`config.mk`:
```
export PLATFORM = asap7
export DESIGN_NAME = mfcc_mem_writer
export DESIGN_NICKNAME = d
export VERILOG_FILES = /design/src/rtl/asr_mem_pkg.sv /design/src/rtl/mfcc_bank_ctrl.sv /design/src/rtl/mfcc_mem_writer.sv
export SDC_FILE = /design/constraint.sdc
export NUM_CORES = 1
export LEC_CHECK = 0
export BUFFER_PORTS_ARGS = -buffer_cell BUFx2_ASAP7_75t_R
export CAP_MARGIN = 20
export CELL_PAD_IN_SITES_DETAIL_PLACEMENT = 0
export CELL_PAD_IN_SITES_GLOBAL_PLACEMENT = 1
export CORE_MARGIN = 1
export CORE_UTILIZATION = 41
export CORNER = WC
export CTS_CLUSTER_DIAMETER = 30
export CTS_CLUSTER_SIZE = 40
export DETAILED_ROUTE_END_ITERATION = 16
export PLACE_DENSITY = 0.92
export SYNTH_ARGS = -nofsm -noshare
export SYNTH_HDL_FRONTEND = slang
export SYNTH_SLANG_ARGS = --single-unit
export TNS_END_PERCENT = 100
```
`constraint.sdc`:
```
# times in ps, capacitances in fF
create_clock -name clk -period 460 [get_ports clk]
set_clock_uncertainty 5 [all_clocks]
set_input_delay 0 -clock clk [delete_from_list [all_inputs] [get_ports clk]]
set_output_delay 0 -clock clk [all_outputs]
set_load 3 [all_outputs]
```
`src/rtl/asr_mem_pkg.sv`:
```
// Shared constants and bank-state encoding for the MFCC RAM writer slice.
package asr_mem_pkg;

  localparam int unsigned DATA_WIDTH  = 32;
  localparam int unsigned FRAME_LEN   = 128;
  localparam int unsigned MFCC_ADDR_W = 7;

  typedef enum logic {
    EMPTY = 1'b0,
    FULL  = 1'b1
  } bank_state_t;

endpackage

```
`src/rtl/mfcc_bank_ctrl.sv`:
```
// Bank occupancy tracking for the MFCC writer: per-bank EMPTY/FULL state,
// the reader's bank pointer and the registered frame_ready flag.
// MFCC_WRITER_PINGPONG_EN selects two banks; otherwise only bank 0 is used.
module mfcc_bank_ctrl (
  input  logic clk,
  input  logic rst_n,
  input  logic commit,
  input  logic commit_bank,
  input  logic wr_bank,
  input  logic frame_release,
  output logic wr_bank_full,
  output logic rd_bank,
  output logic frame_ready
);
  import asr_mem_pkg::*;

  bank_state_t [1:0] bank_state;
  logic              release_ok;

  assign release_ok   = frame_release & frame_ready;
  assign wr_bank_full = (bank_state[wr_bank] == FULL);

  // Bank state machines and frame_ready. frame_ready looks at the state
  // before this edge, so a freshly committed bank shows up one cycle after
  // its full flag, by which time the last RAM write has landed.
  // A commit targets an EMPTY bank and a release a FULL one, so the two
  // updates never hit the same bank in one cycle.
  always_ff @(posedge clk or negedge rst_n) begin
    if (!rst_n) begin
      bank_state  <= {EMPTY, EMPTY};
      frame_ready <= 1'b0;
    end else begin
      if (commit)     bank_state[commit_bank] <= FULL;
      if (release_ok) bank_state[rd_bank]     <= EMPTY;
      if (release_ok) frame_ready <= (bank_state[~rd_bank] == FULL) && (~rd_bank != rd_bank);
      else            frame_ready <= (bank_state[rd_bank] == FULL);
    end
  end

`ifdef MFCC_WRITER_PINGPONG_EN
  // Reader moves to the other bank on every honoured release.
  always_ff @(posedge clk or negedge rst_n) begin
    if (!rst_n)          rd_bank <= 1'b0;
    else if (release_ok) rd_bank <= ~rd_bank;
  end
`else
  assign rd_bank = 1'b0;
`endif

endmodule

```
`src/rtl/mfcc_mem_writer.sv`:
```
// MFCC coefficient RAM writer: accepts a stream of coefficients, writes them
// one cycle later as {bank, offset} into the MFCC RAM and hands completed
// frames to the MAC reader.
// Define MFCC_WRITER_PINGPONG_EN for two ping-pong banks; the default build
// uses a single bank that stalls until the reader releases it.
module mfcc_mem_writer #(
  parameter int unsigned DATA_WIDTH = asr_mem_pkg::DATA_WIDTH,
  parameter int unsigned FRAME_LEN  = asr_mem_pkg::FRAME_LEN
) (
  input  logic                  clk,
  input  logic                  rst_n,
  input  logic                  in_valid,
  input  logic [DATA_WIDTH-1:0] in_data,
  output logic                  in_ready,
  input  logic                  flush,
  output logic                  mem_wr_en,
  output logic [7:0]            mem_wr_addr,
  output logic [DATA_WIDTH-1:0] mem_wr_data,
  output logic                  rd_bank,
  output logic                  frame_ready,
  input  logic                  frame_release
);
  import asr_mem_pkg::*;

  localparam logic [MFCC_ADDR_W-1:0] LAST_OFFSET = MFCC_ADDR_W'(FRAME_LEN - 1);

  logic [MFCC_ADDR_W-1:0] offset;
  logic                   wr_bank;
  logic                   wr_bank_full;
  logic                   started;
  logic                   accept;
  logic                   last_beat;

  assign in_ready  = started & ~flush & ~wr_bank_full;
  assign accept    = in_valid & in_ready;
  assign last_beat = accept & (offset == LAST_OFFSET);

  // Holds in_ready low until the first edge after reset is released.
  always_ff @(posedge clk or negedge rst_n) begin
    if (!rst_n) started <= 1'b0;
    else        started <= 1'b1;
  end

  // Word offset within the frame being written; flush restarts the frame.
  always_ff @(posedge clk or negedge rst_n) begin
    if (!rst_n)         offset <= '0;
    else if (flush)     offset <= '0;
    else if (last_beat) offset <= '0;
    else if (accept)    offset <= offset + MFCC_ADDR_W'(1);
  end

`ifdef MFCC_WRITER_PINGPONG_EN
  // Writer moves to the other bank once a frame is complete.
  always_ff @(posedge clk or negedge rst_n) begin
    if (!rst_n)         wr_bank <= 1'b0;
    else if (last_beat) wr_bank <= ~wr_bank;
  end
`else
  assign wr_bank = 1'b0;
`endif

  // Registered RAM write port: one cycle from acceptance to strobe.
  always_ff @(posedge clk or negedge rst_n) begin
    if (!rst_n) begin
      mem_wr_en   <= 1'b0;
      mem_wr_addr <= '0;
      mem_wr_data <= '0;
    end else begin
      mem_wr_en <= accept;
      if (accept) begin
        mem_wr_addr <= {wr_bank, offset};
        mem_wr_data <= in_data;
      end
    end
  end

  mfcc_bank_ctrl u_bank_ctrl (
    .clk           (clk),
    .rst_n         (rst_n),
    .commit        (last_beat),
    .commit_bank   (wr_bank),
    .wr_bank       (wr_bank),
    .frame_release (frame_release),
    .wr_bank_full  (wr_bank_full),
    .rd_bank       (rd_bank),
    .frame_ready   (frame_ready)
  );

endmodule

```
==> flow_summary_export.csv, run 1 <==
group,metric,value,unit
status,status,"completed",
route,wire_per_inst,1.41,µm
setup_path,crit_required,512,ps
worst_hold_path,hp-class,"in -> reg",
final_layout,finalNonFillerCells,486,
clock_network,htree_levels,2,
timing,setup_slack,48.6,ps
die,rows,32,
logic_synthesis,seq_area_frac_synth,57.4,%
route,avgViaCountPerCell,5.25,
job,maxCapViolations,0,
timing,fin_crit_sh,89.4,%
place,dp.cells,402,
clock_network,cts_buffers,5,
pwr,vdd_drop_max,0.00128,V
timing,slew_violations,0,
place,dpl.hpwl,435,µm
setup_path,start_kind,"flip-flop",
route,vias,2553,
clock_network,clock_sinks,50,
route,drt.antenna.violating_nets,0,
logic_synthesis,ys_ff_latch,50,
pwr,p_leak,479,nW
route,route.detailed.drc,0,
logic_synthesis,synth_top_area_share,57.4,%
clock_network,path_clk_slew,64,ps
grt,grt_pass1_wl,1130,µm
route,first_pass_iters,4,
logic_synthesis,synth_area_leaders,"DFFASRHQNx1, AND2x2, INVx1",
grt,globalRoute.totalOverflow,0,
timing,hold_slack,5.69,ps
die,die-area,120,µm²
route,drtIter0Drc,70,
setup_path,end_kind,"flip-flop",
final_layout,fin_nets,459,
setup_path,crit_type,"reg -> reg",
timing,hold_viol,0,
die,die_x,11.0,µm
timing,period_needed,411,ps
grt,first_global_vias,2497,
logic_synthesis,yosysWarnings,1,
logic_synthesis,synth_largest_area_cell,"DFFASRHQNx1",
logic_synthesis,synth_area,33.0,µm²
clock_network,clk_latency,82,ps
final_layout,drive_gt1_share,55.0,%
timing,finalSetupViolCount,0,
logic_synthesis,synthDistinctLibCells,26,
clock_network,cts_tree,"built",
clock_network,root_buffer,"BUFx2",
die,start_util,42.9,%
logic_synthesis,syn_inst,217,
setup_path,slowest_delay,134,ps
clock_network,clockBufferDepth,2,
grt,groute.usage.overall,7.23,%
clock_network,hold_buffers,74,
clock_network,postCtsSetupBuffers,0,
place,io_buffers,78,
route,wl,685,µm
die,core_area,77.0,µm²
final_layout,syn_to_final_growth,44.6,%
setup_path,crit_chain,"OR2x2 -> OR5x1 -> XOR2x2 -> AND2x2",
timing,setup_tns,0,ps
place,pre_cts_slack,59.1,ps
die,ios,81,
setup_path,critical_path.max_fanout,6,
clock_network,cts.repair.resized,0,
place,gp_congestion,0.515,
final_layout,fill_cells,435,
pwr,p_per_area,5040,mW/mm²
final_layout,antenna_cells,0,
setup_path,cpMaxStageDelayCell,"DFFASRHQNx1",
timing,rsz0062_at_grt,"no",
grt,grt_max_degree,48,
die,die_h,11.0,µm
setup_path,crit_arrival,463,ps
timing,max_freq,2430,MHz
logic_synthesis,syn_avg_cell_area,0.152,µm²
timing,worst_pin_slew,168,ps
timing,slew-limit-headroom,47.4,%
-- registers in the layout, indices dropped and copies added, names as in the netlist --
| name | flops |
|---|---|
| mem_wr_data | 32 |
| started | 1 |
| u_bank_ctrl.frame_ready | 1 |
| mem_wr_addr | 7 |
| offset | 7 |
| u_bank_ctrl.bank_state | 1 |
| mem_wr_en | 1 |
-- cell usage in the layout (no fill, tap or decap) --
master,netlist,final
OR3x1,4,4
BUFx2,5,162
AND2x4,1,1
AOI21x1,3,3
INVx3,0,1
OA21x2,9,9
BUFx3,2,2
OR4x1,3,3
TIEHIx1,1,51
DFFASRHQNx1,50,50
INVx5,1,1
AND2x2,32,32
NOR2x1,2,2
INVx2,1,1
AO21x1,17,17
OR2x2,3,3
OR5x1,2,2
AND3x2,3,3
AO21x2,14,14
NAND2x1,6,6
OAI21x1,4,4
BUFx8,0,1
XOR2x2,2,2
TIELOx1,1,2
AND3x1,2,2
INVx1,44,44
-- cell type report --
type	count	area, µm²	share of cell area (%)
clock buffer	6	0.539	1.13
clock inverter	1	0.0729	0.153
inverter	46	2.08	4.37
multi-input combinational	107	10.2	21.5
sequential	50	19.0	39.7
tap	64	1.87	3.91
tie	53	2.32	4.86
timing repair buffer	159	11.6	24.4
-- cells in the mapped netlist (all sizes together) --
cell       instances
AND2              33
AND3               5
AO21              31
AOI21              3
BUF               12
DFFASRHQN         50
INV               46
NAND2              6
NOR2               2
OA21               9
OAI21              4
OR2                3
OR3                4
OR4                3
OR5                2
TIEHI              1
TIELO              1
XOR2               2
-- layer usage --
layer,GRT usage (%),up-vias,wire length [µm]
M7,0,-,0
M6,0,0,0
M5,2.91,0,40
M4,2.94,45,65
M3,14.3,163,327
M2,15.3,1331,252
M1,-,1014,-
-- critical path, delay by kind of cell (launching register included) --
kind                      cells  cell delay (ps)
xor gates and xnor gates      1               65
DFF                           1              134
and+or+nand+nor               3              183
-- through the flow --
stage                     util, %  power (mW)  cell area [µm²]
after CTS                    61.7       0.242             47.5
final                        62.0       0.241             47.7
after detailed placement     53.9       0.190             41.5
after global routing         62.0       0.251             47.7
after global placement       53.9       0.189             41.5
after floorplan                 -       0.163             35.2
-- worst paths after layout --
| path | startpoint | endpoint | slack, ps | cells after the start |
|---|---|---|---|---|
| worst max-delay path | offset[0]$_DFFE_PN0P_ | offset[2]$_DFFE_PN0P_ | 49 | 4 |
| worst min-delay path | in_valid | mem_wr_en$_DFF_PN0_ | 6 | 4 |
| worst max register to register | offset[0]$_DFFE_PN0P_ | offset[2]$_DFFE_PN0P_ | 49 | 4 |
| worst min register to register | mem_wr_addr[0]$_DFFE_PN0P_ | mem_wr_addr[0]$_DFFE_PN0P_ | 78 | 1 |
| max in group asynchronous | rst_n | mem_wr_data[27]$_DFFE_PN0P_ | 366 | 5 |
| min in group asynchronous | rst_n | mem_wr_data[2]$_DFFE_PN0P_ | 12 | 5 |
-- report_power, final --
group          internal, mW  switching [mW]  total, mW
combinational        0.0414          0.0470     0.0887
sequential            0.101         0.00543      0.107
clock                0.0153          0.0295     0.0449
-- cells by family after synthesis --
logic type,Yosys count,synth area share (%)
simple gates,58,16.0
buf+inv,58,11.2
flops,50,57.4
compound gates,47,14.1
xor+xnor,2,0.972
other cells,2,0.265
Power figures use the tool's default switching activity.
==> run 2, diff against run 1 <==
Settings changed: ABC_AREA set to 1, PLACE_DENSITY 0.92 to 0.93.
==> flow_summary_export.csv, run 2 <==
group,metric,value,unit
logic_synthesis,seq_area_frac_synth,56.6,%
setup_path,critPathLaunch,"u_bank_ctrl.bank_state[0]$_DFFE_PN0P_",
setup_path,regToRegStartpoint,"u_bank_ctrl.bank_state[0]$_DFFE_PN0P_",
logic_synthesis,ys.flop_type,"DFFASRHQNx1",
logic_synthesis,synth_top_area_share,56.6,%
final_layout,largest_reg_flops,32,
die,die_x,11.0,µm
clock_network,root_buffer,"BUFx2",
job,maxCapViolations,0,
logic_synthesis,synthDistinctLibCells,22,
pwr,combPwrFrac,40.7,%
final_layout,regMostFlops,"mem_wr_data",
final_layout,most-common-layout-cells,"BUFx2, TIEHIx1, DFFASRHQNx1",
logic_synthesis,ys_ff_latch,50,
logic_synthesis,synth_largest_area_cell,"DFFASRHQNx1",
worst_hold_path,hp-class,"in -> async",
setup_path,crit_type,"reg -> reg",
timing,fin_crit_sh,92.5,%
setup_path,crit_required,512,ps
final_layout,fin_area,51.2,µm²
grt,grt_max_degree,31,
final_layout,fill_cells,431,
setup_path,slowest_delay,126,ps
timing,rsz0062_at_grt,"no",
place,dp.cells,419,
place,dpl.hpwl,469,µm
clock_network,clock_sinks,50,
logic_synthesis,yosysWarnings,1,
logic_synthesis,async_flop_share,100,%
route,avgViaCountPerCell,5.05,
setup_path,worst_path_most_repeated_cell,"BUFx2",
clock_network,postCtsSetupBuffers,0,
final_layout,mostFrequentLayoutCell,"BUFx2",
grt,first_global_vias,2730,
timing,period_needed,425,ps
clock_network,path_clk_slew,62,ps
die,die-area,122,µm²
route,wl,698,µm
pwr,pwr-share-clk,20.7,%
grt,grt_pass1_wl,1170,µm
pwr,vdd_drop_max,0.00149,V
route,wire_per_inst,1.30,µm
place,io_buffers,78,
setup_path,critical_path.max_fanout,21,
final_layout,finalNonFillerCells,536,
route,vias,2709,
timing,finalSetupViolCount,0,
place,gp_congestion,0.519,
timing,setup_slack,34.6,ps
final_layout,drive_gt1_share,50.9,%
route,drtIter0Drc,94,
die,core_area,79.9,µm²
logic_synthesis,syn_avg_cell_area,0.144,µm²
logic_synthesis,syn_inst,232,
clock_network,cts_buffers,5,
pwr,p_leak,505,nW
setup_path,crit_chain,"INVx1 -> NOR2x1 -> NAND3x2 -> BUFx2 -> AND2x2 -> AO21x1 -> BUFx2",
final_layout,fin_nets,506,
pwr,seq_power_share,38.6,%
setup_path,crit_arrival,477,ps
route,route.detailed.drc,0,
pwr,switchingPower,0.0809,mW
final_layout,top_regs,"mem_wr_data x32, mem_wr_addr x7, offset x7",
pwr,power_switching_share,32.1,%
route,drt.antenna.violating_nets,0,
clock_network,clk_latency,81,ps
logic_synthesis,synth_area_leaders,"DFFASRHQNx1, AO21x1, AND2x2",
die,start_util,41.9,%
timing,slew_violations,0,
setup_path,rrSetupSlack,35,ps
die,rows,33,
place,pre_cts_slack,40.4,ps
place,place_area,42.4,µm²
setup_path,start_kind,"flip-flop",
timing,worst_pin_slew,160,ps
timing,hold_viol,0,
timing,slew-limit-headroom,50.0,%
logic_synthesis,synth_area,33.5,µm²
setup_path,r2r_cells,7,
pwr,internal-power,0.171,mW
grt,globalRoute.totalOverflow,0,
grt,groute.usage.overall,7.25,%
clock_network,htree_levels,2,
logic_synthesis,synthTopCellsByCount,"DFFASRHQNx1, INVx1, AO21x1, AND2x2, NOR2x1",
final_layout,antenna_cells,0,
timing,setup_tns,0,ps
route,first_pass_iters,3,
final_layout,syn_to_final_growth,52.9,%
timing,max_freq,2350,MHz
setup_path,end_kind,"flip-flop",
die,ios,81,
logic_synthesis,yosysMostFrequentCell,"DFFASRHQNx1",
status,status,"completed",
clock_network,clockBufferDepth,2,
setup_path,cpMaxStageDelayCell,"DFFASRHQNx1",
die,die_h,11.0,µm
pwr,p_per_area,4920,mW/mm²
clock_network,cts_tree,"built",
[run 2: metal layers]
| layer | vias up | wire (µm) | GRT usage, % |
|---|---|---|---|
| M2 | 1394 | 257 | 15.2 |
| M3 | 157 | 351 | 15.4 |
| M4 | 49 | 57 | 2.50 |
| M5 | 0 | 31 | 2.12 |
| M7 | - | 0 | 0 |
| M6 | 0 | 0 | 0 |
| M1 | 1109 | - | - |
[run 2: layout make-up]
cell class                 count  area [µm²]  area share, %
clock buffer                   8       0.816           1.59
multi-input combinational    118        11.0           21.5
tie                           53        2.32           4.53
timing repair buffer         191        14.0           27.3
tap                           66        1.92           3.76
inverter                      50        2.22           4.33
sequential                    50        19.0           37.0
[run 2: timing repair]
| item | 4_1_cts | 5_1_grt |
|---|---|---|
| hold endpoints to repair | 66 | 9 |
| setup endpoints to repair | 0 | 17 |
| hold buffers | 102 | 7 |
| resized for setup | 0 | 1 |
[run 2: critical path: cells and delay by family (launching register included)]
kind | cells | cell delay, ps
buffers and inverters | 3 | 132
AOI/OAI and AO/OA | 1 | 24
and+or+nand+nor | 3 | 107
DFF | 1 | 126
[run 2: logic make-up after synthesis]
group | count (synthesis) | synth area share, %
other | 2 | 0.261
AND/OR/NAND/NOR | 67 | 18.8
buffers and inverters | 62 | 10.2
AO/OA/AOI/OAI | 51 | 14.1
flip-flops | 50 | 56.6
[run 2: final timing paths]
| path | to |
|---|---|
| setup / recovery | mem_wr_data[5]$_DFFE_PN0P_ |
| hold / removal | u_bank_ctrl.bank_state[0]$_DFFE_PN0P_ |
| setup reg to reg | mem_wr_data[5]$_DFFE_PN0P_ |
| hold reg to reg | u_bank_ctrl.bank_state[0]$_DFFE_PN0P_ |
| max in group asynchronous | mem_wr_data[1]$_DFFE_PN0P_ |
| min in group clk | mem_wr_data[29]$_DFFE_PN0P_ |
[run 2: through the flow]
step	total power [mW]	hold WS [ps]	utilization, %
after global placement	0.179	31.2	53.1
final	0.252	3.81	64.1
after CTS	0.253	-53.2	63.5
after detailed placement	0.180	31.6	53.1
after global routing	0.262	1.31	64.1
after floorplan	0.156	-33.2	-
[run 2: power groups by stage]
stage               clock (mW)  combinational, mW  sequential (mW)
detailed placement           0             0.0804           0.0997
floorplan                    0             0.0562           0.0993
CTS                     0.0544              0.101           0.0972
global route            0.0562              0.108           0.0980
global placement             0             0.0798           0.0995
finish                  0.0522              0.103           0.0973
==> run 3, diff against run 2 <==
Settings changed: CORE_UTILIZATION 41 to 44, PLACE_DENSITY 0.93 to 0.95.
Clock period 460 ps to 545 ps, I/O delays scaled along.
==> flow_summary_export.csv, run 3 (synthesis results as in run 2) <==
group,metric,value,unit
setup_path,crit_arrival,533,ps
final_layout,mostFrequentLayoutCell,"BUFx2",
grt,globalRoute.totalOverflow,0,
final_layout,most-common-layout-cells,"BUFx2, TIEHIx1, DFFASRHQNx1",
timing,finalSetupViolCount,0,
final_layout,regMostFlops,"mem_wr_data",
clock_network,root_buffer,"BUFx2",
route,vias,2906,
final_layout,layout.area.seq,19.0,µm²
place,dp.cells,416,
die,core_area,75.1,µm²
final_layout,antenna_cells,0,
clock_network,clockBufferDepth,2,
timing,worst_pin_slew,197,ps
clock_network,cts.repair.resized,0,
final_layout,drive_gt1_share,52.2,%
final_layout,syn_to_final_growth,55.1,%
setup_path,critical_path.max_fanout,51,
die,die_x,10.7,µm
grt,grt_max_degree,52,
route,wl,786,µm
final_layout,largest_reg_flops,32,
timing,slew_violations,0,
final_layout,fin_nets,520,
die,ios,81,
worst_hold_path,hp-class,"in -> reg",
grt,groute.usage.overall,8.18,%
route,first_pass_iters,3,
clock_network,cts_buffers,5,
clock_network,clk_latency,84,ps
die,start_util,44.6,%
route,wire_per_inst,1.44,µm
final_layout,finalNonFillerCells,547,
final_layout,fill_cells,382,
timing,fin_crit_sh,87.9,%
place,gp_congestion,0.518,
route,route.detailed.drc,0,
place,io_buffers,78,
route,drt.antenna.violating_nets,0,
clock_network,hold_buffers,103,
timing,rsz0062_at_grt,"no",
route,drtIter0Drc,62,
clock_network,postCtsSetupBuffers,0,
die,rows,32,
timing,period_needed,479,ps
grt,grt_pass1_wl,1220,µm
clock_network,htree_levels,2,
pwr,p_per_area,4000,mW/mm²
pwr,p_leak,513,nW
timing,setup_tns,0,ps
pwr,vdd_drop_max,0.00142,V
final_layout,top_regs,"mem_wr_data x32, mem_wr_addr x7, offset x7",
clock_network,cts_tree,"built",
status,status,"completed",
clock_network,path_clk_slew,68,ps
clock_network,clock_sinks,50,
setup_path,end_kind,"flip-flop",
timing,max_freq,2090,MHz
timing,hold_viol,0,
setup_path,crit_required,599,ps
job,maxCapViolations,0,
die,die_h,10.7,µm
route,avgViaCountPerCell,5.31,
place,dpl.hpwl,476,µm
setup_path,crit_type,"reg -> reg",
die,die-area,115,µm²
timing,slew-limit-headroom,38.3,%
setup_path,start_kind,"flip-flop",
grt,first_global_vias,2898,
final_layout,multi_input_area,11.0,µm²
## run 3: changes by cell type in the layout (fill, tap and decap cells not counted)
cell    delta
BUFx10     -1
BUFx2     +14
BUFx3      -2
BUFx6f     +1
BUFx8      -1
INVx4      +2
## run 3: report_power, final
part	total (mW)	switching (mW)	internal [mW]
clock network	0.0360	0.0269	0.00909
logic	0.0894	0.0417	0.0474
registers	0.0823	0.00380	0.0784
total	0.208	0.0724	0.135
## run 3: layout make-up
cell class / count / area share, %
inverter: 50 / 4.27
multi-input combinational: 118 / 21.2
timing repair buffer: 205 / 28.9
clock inverter: 2 / 0.337
clock buffer: 5 / 0.702
tie: 53 / 4.46
tap: 64 / 3.59
sequential: 50 / 36.5
## run 3: final timing paths
kind / startpoint / slack (ps) / endpoint / depth (start not counted)
max: u_bank_ctrl.bank_state[0]$_DFFE_PN0P_ / 66 / mem_wr_data[20]$_DFFE_PN0P_ / 7
max reg2reg: u_bank_ctrl.bank_state[0]$_DFFE_PN0P_ / 66 / mem_wr_data[20]$_DFFE_PN0P_ / 7
min reg2reg: mem_wr_addr[3]$_DFFE_PN0P_ / 96 / mem_wr_addr[3]$_DFFE_PN0P_ / 2
min: frame_release / 3 / u_bank_ctrl.frame_ready$_DFF_PN0_ / 6
min in group asynchronous: rst_n / 3 / mem_wr_data[16]$_DFFE_PN0P_ / 5
max in group asynchronous: rst_n / 463 / mem_wr_data[20]$_DFFE_PN0P_ / 6
## run 3: per-stage QoR
stage	setup WS, ps	utilization [%]	hold WS (ps)	total power [mW]	cell area (µm²)
3_3_place_gp	122	56.3	31.2	0.151	42.3
6_report	65.9	69.2	3.05	0.208	51.9
5_1_grt	59.4	69.2	1.03	0.215	51.9
4_1_cts	81.2	67.0	-50.4	0.205	50.3
3_5_place_dp	117	56.3	31.4	0.152	42.3
2_1_floorplan	201	-	-33.2	0.131	35.7
## run 3: critical path, stage by stage (launching register included)
cell	delay, ps
DFFASRHQNx1	129
INVx1	28
NOR2x1	30
NAND3x2	26
BUFx3	102
AND2x2	62
AO21x1	26
BUFx2	28
## run 3: layer usage
layer	wire length (µm)	track usage [%]	up-vias
M2	239	16.5	1528
M3	409	17.7	194
M4	90	2.85	48
M5	47	2.96	0
M1	-	-	1136
M6	0	0	0
M7	0	0	-
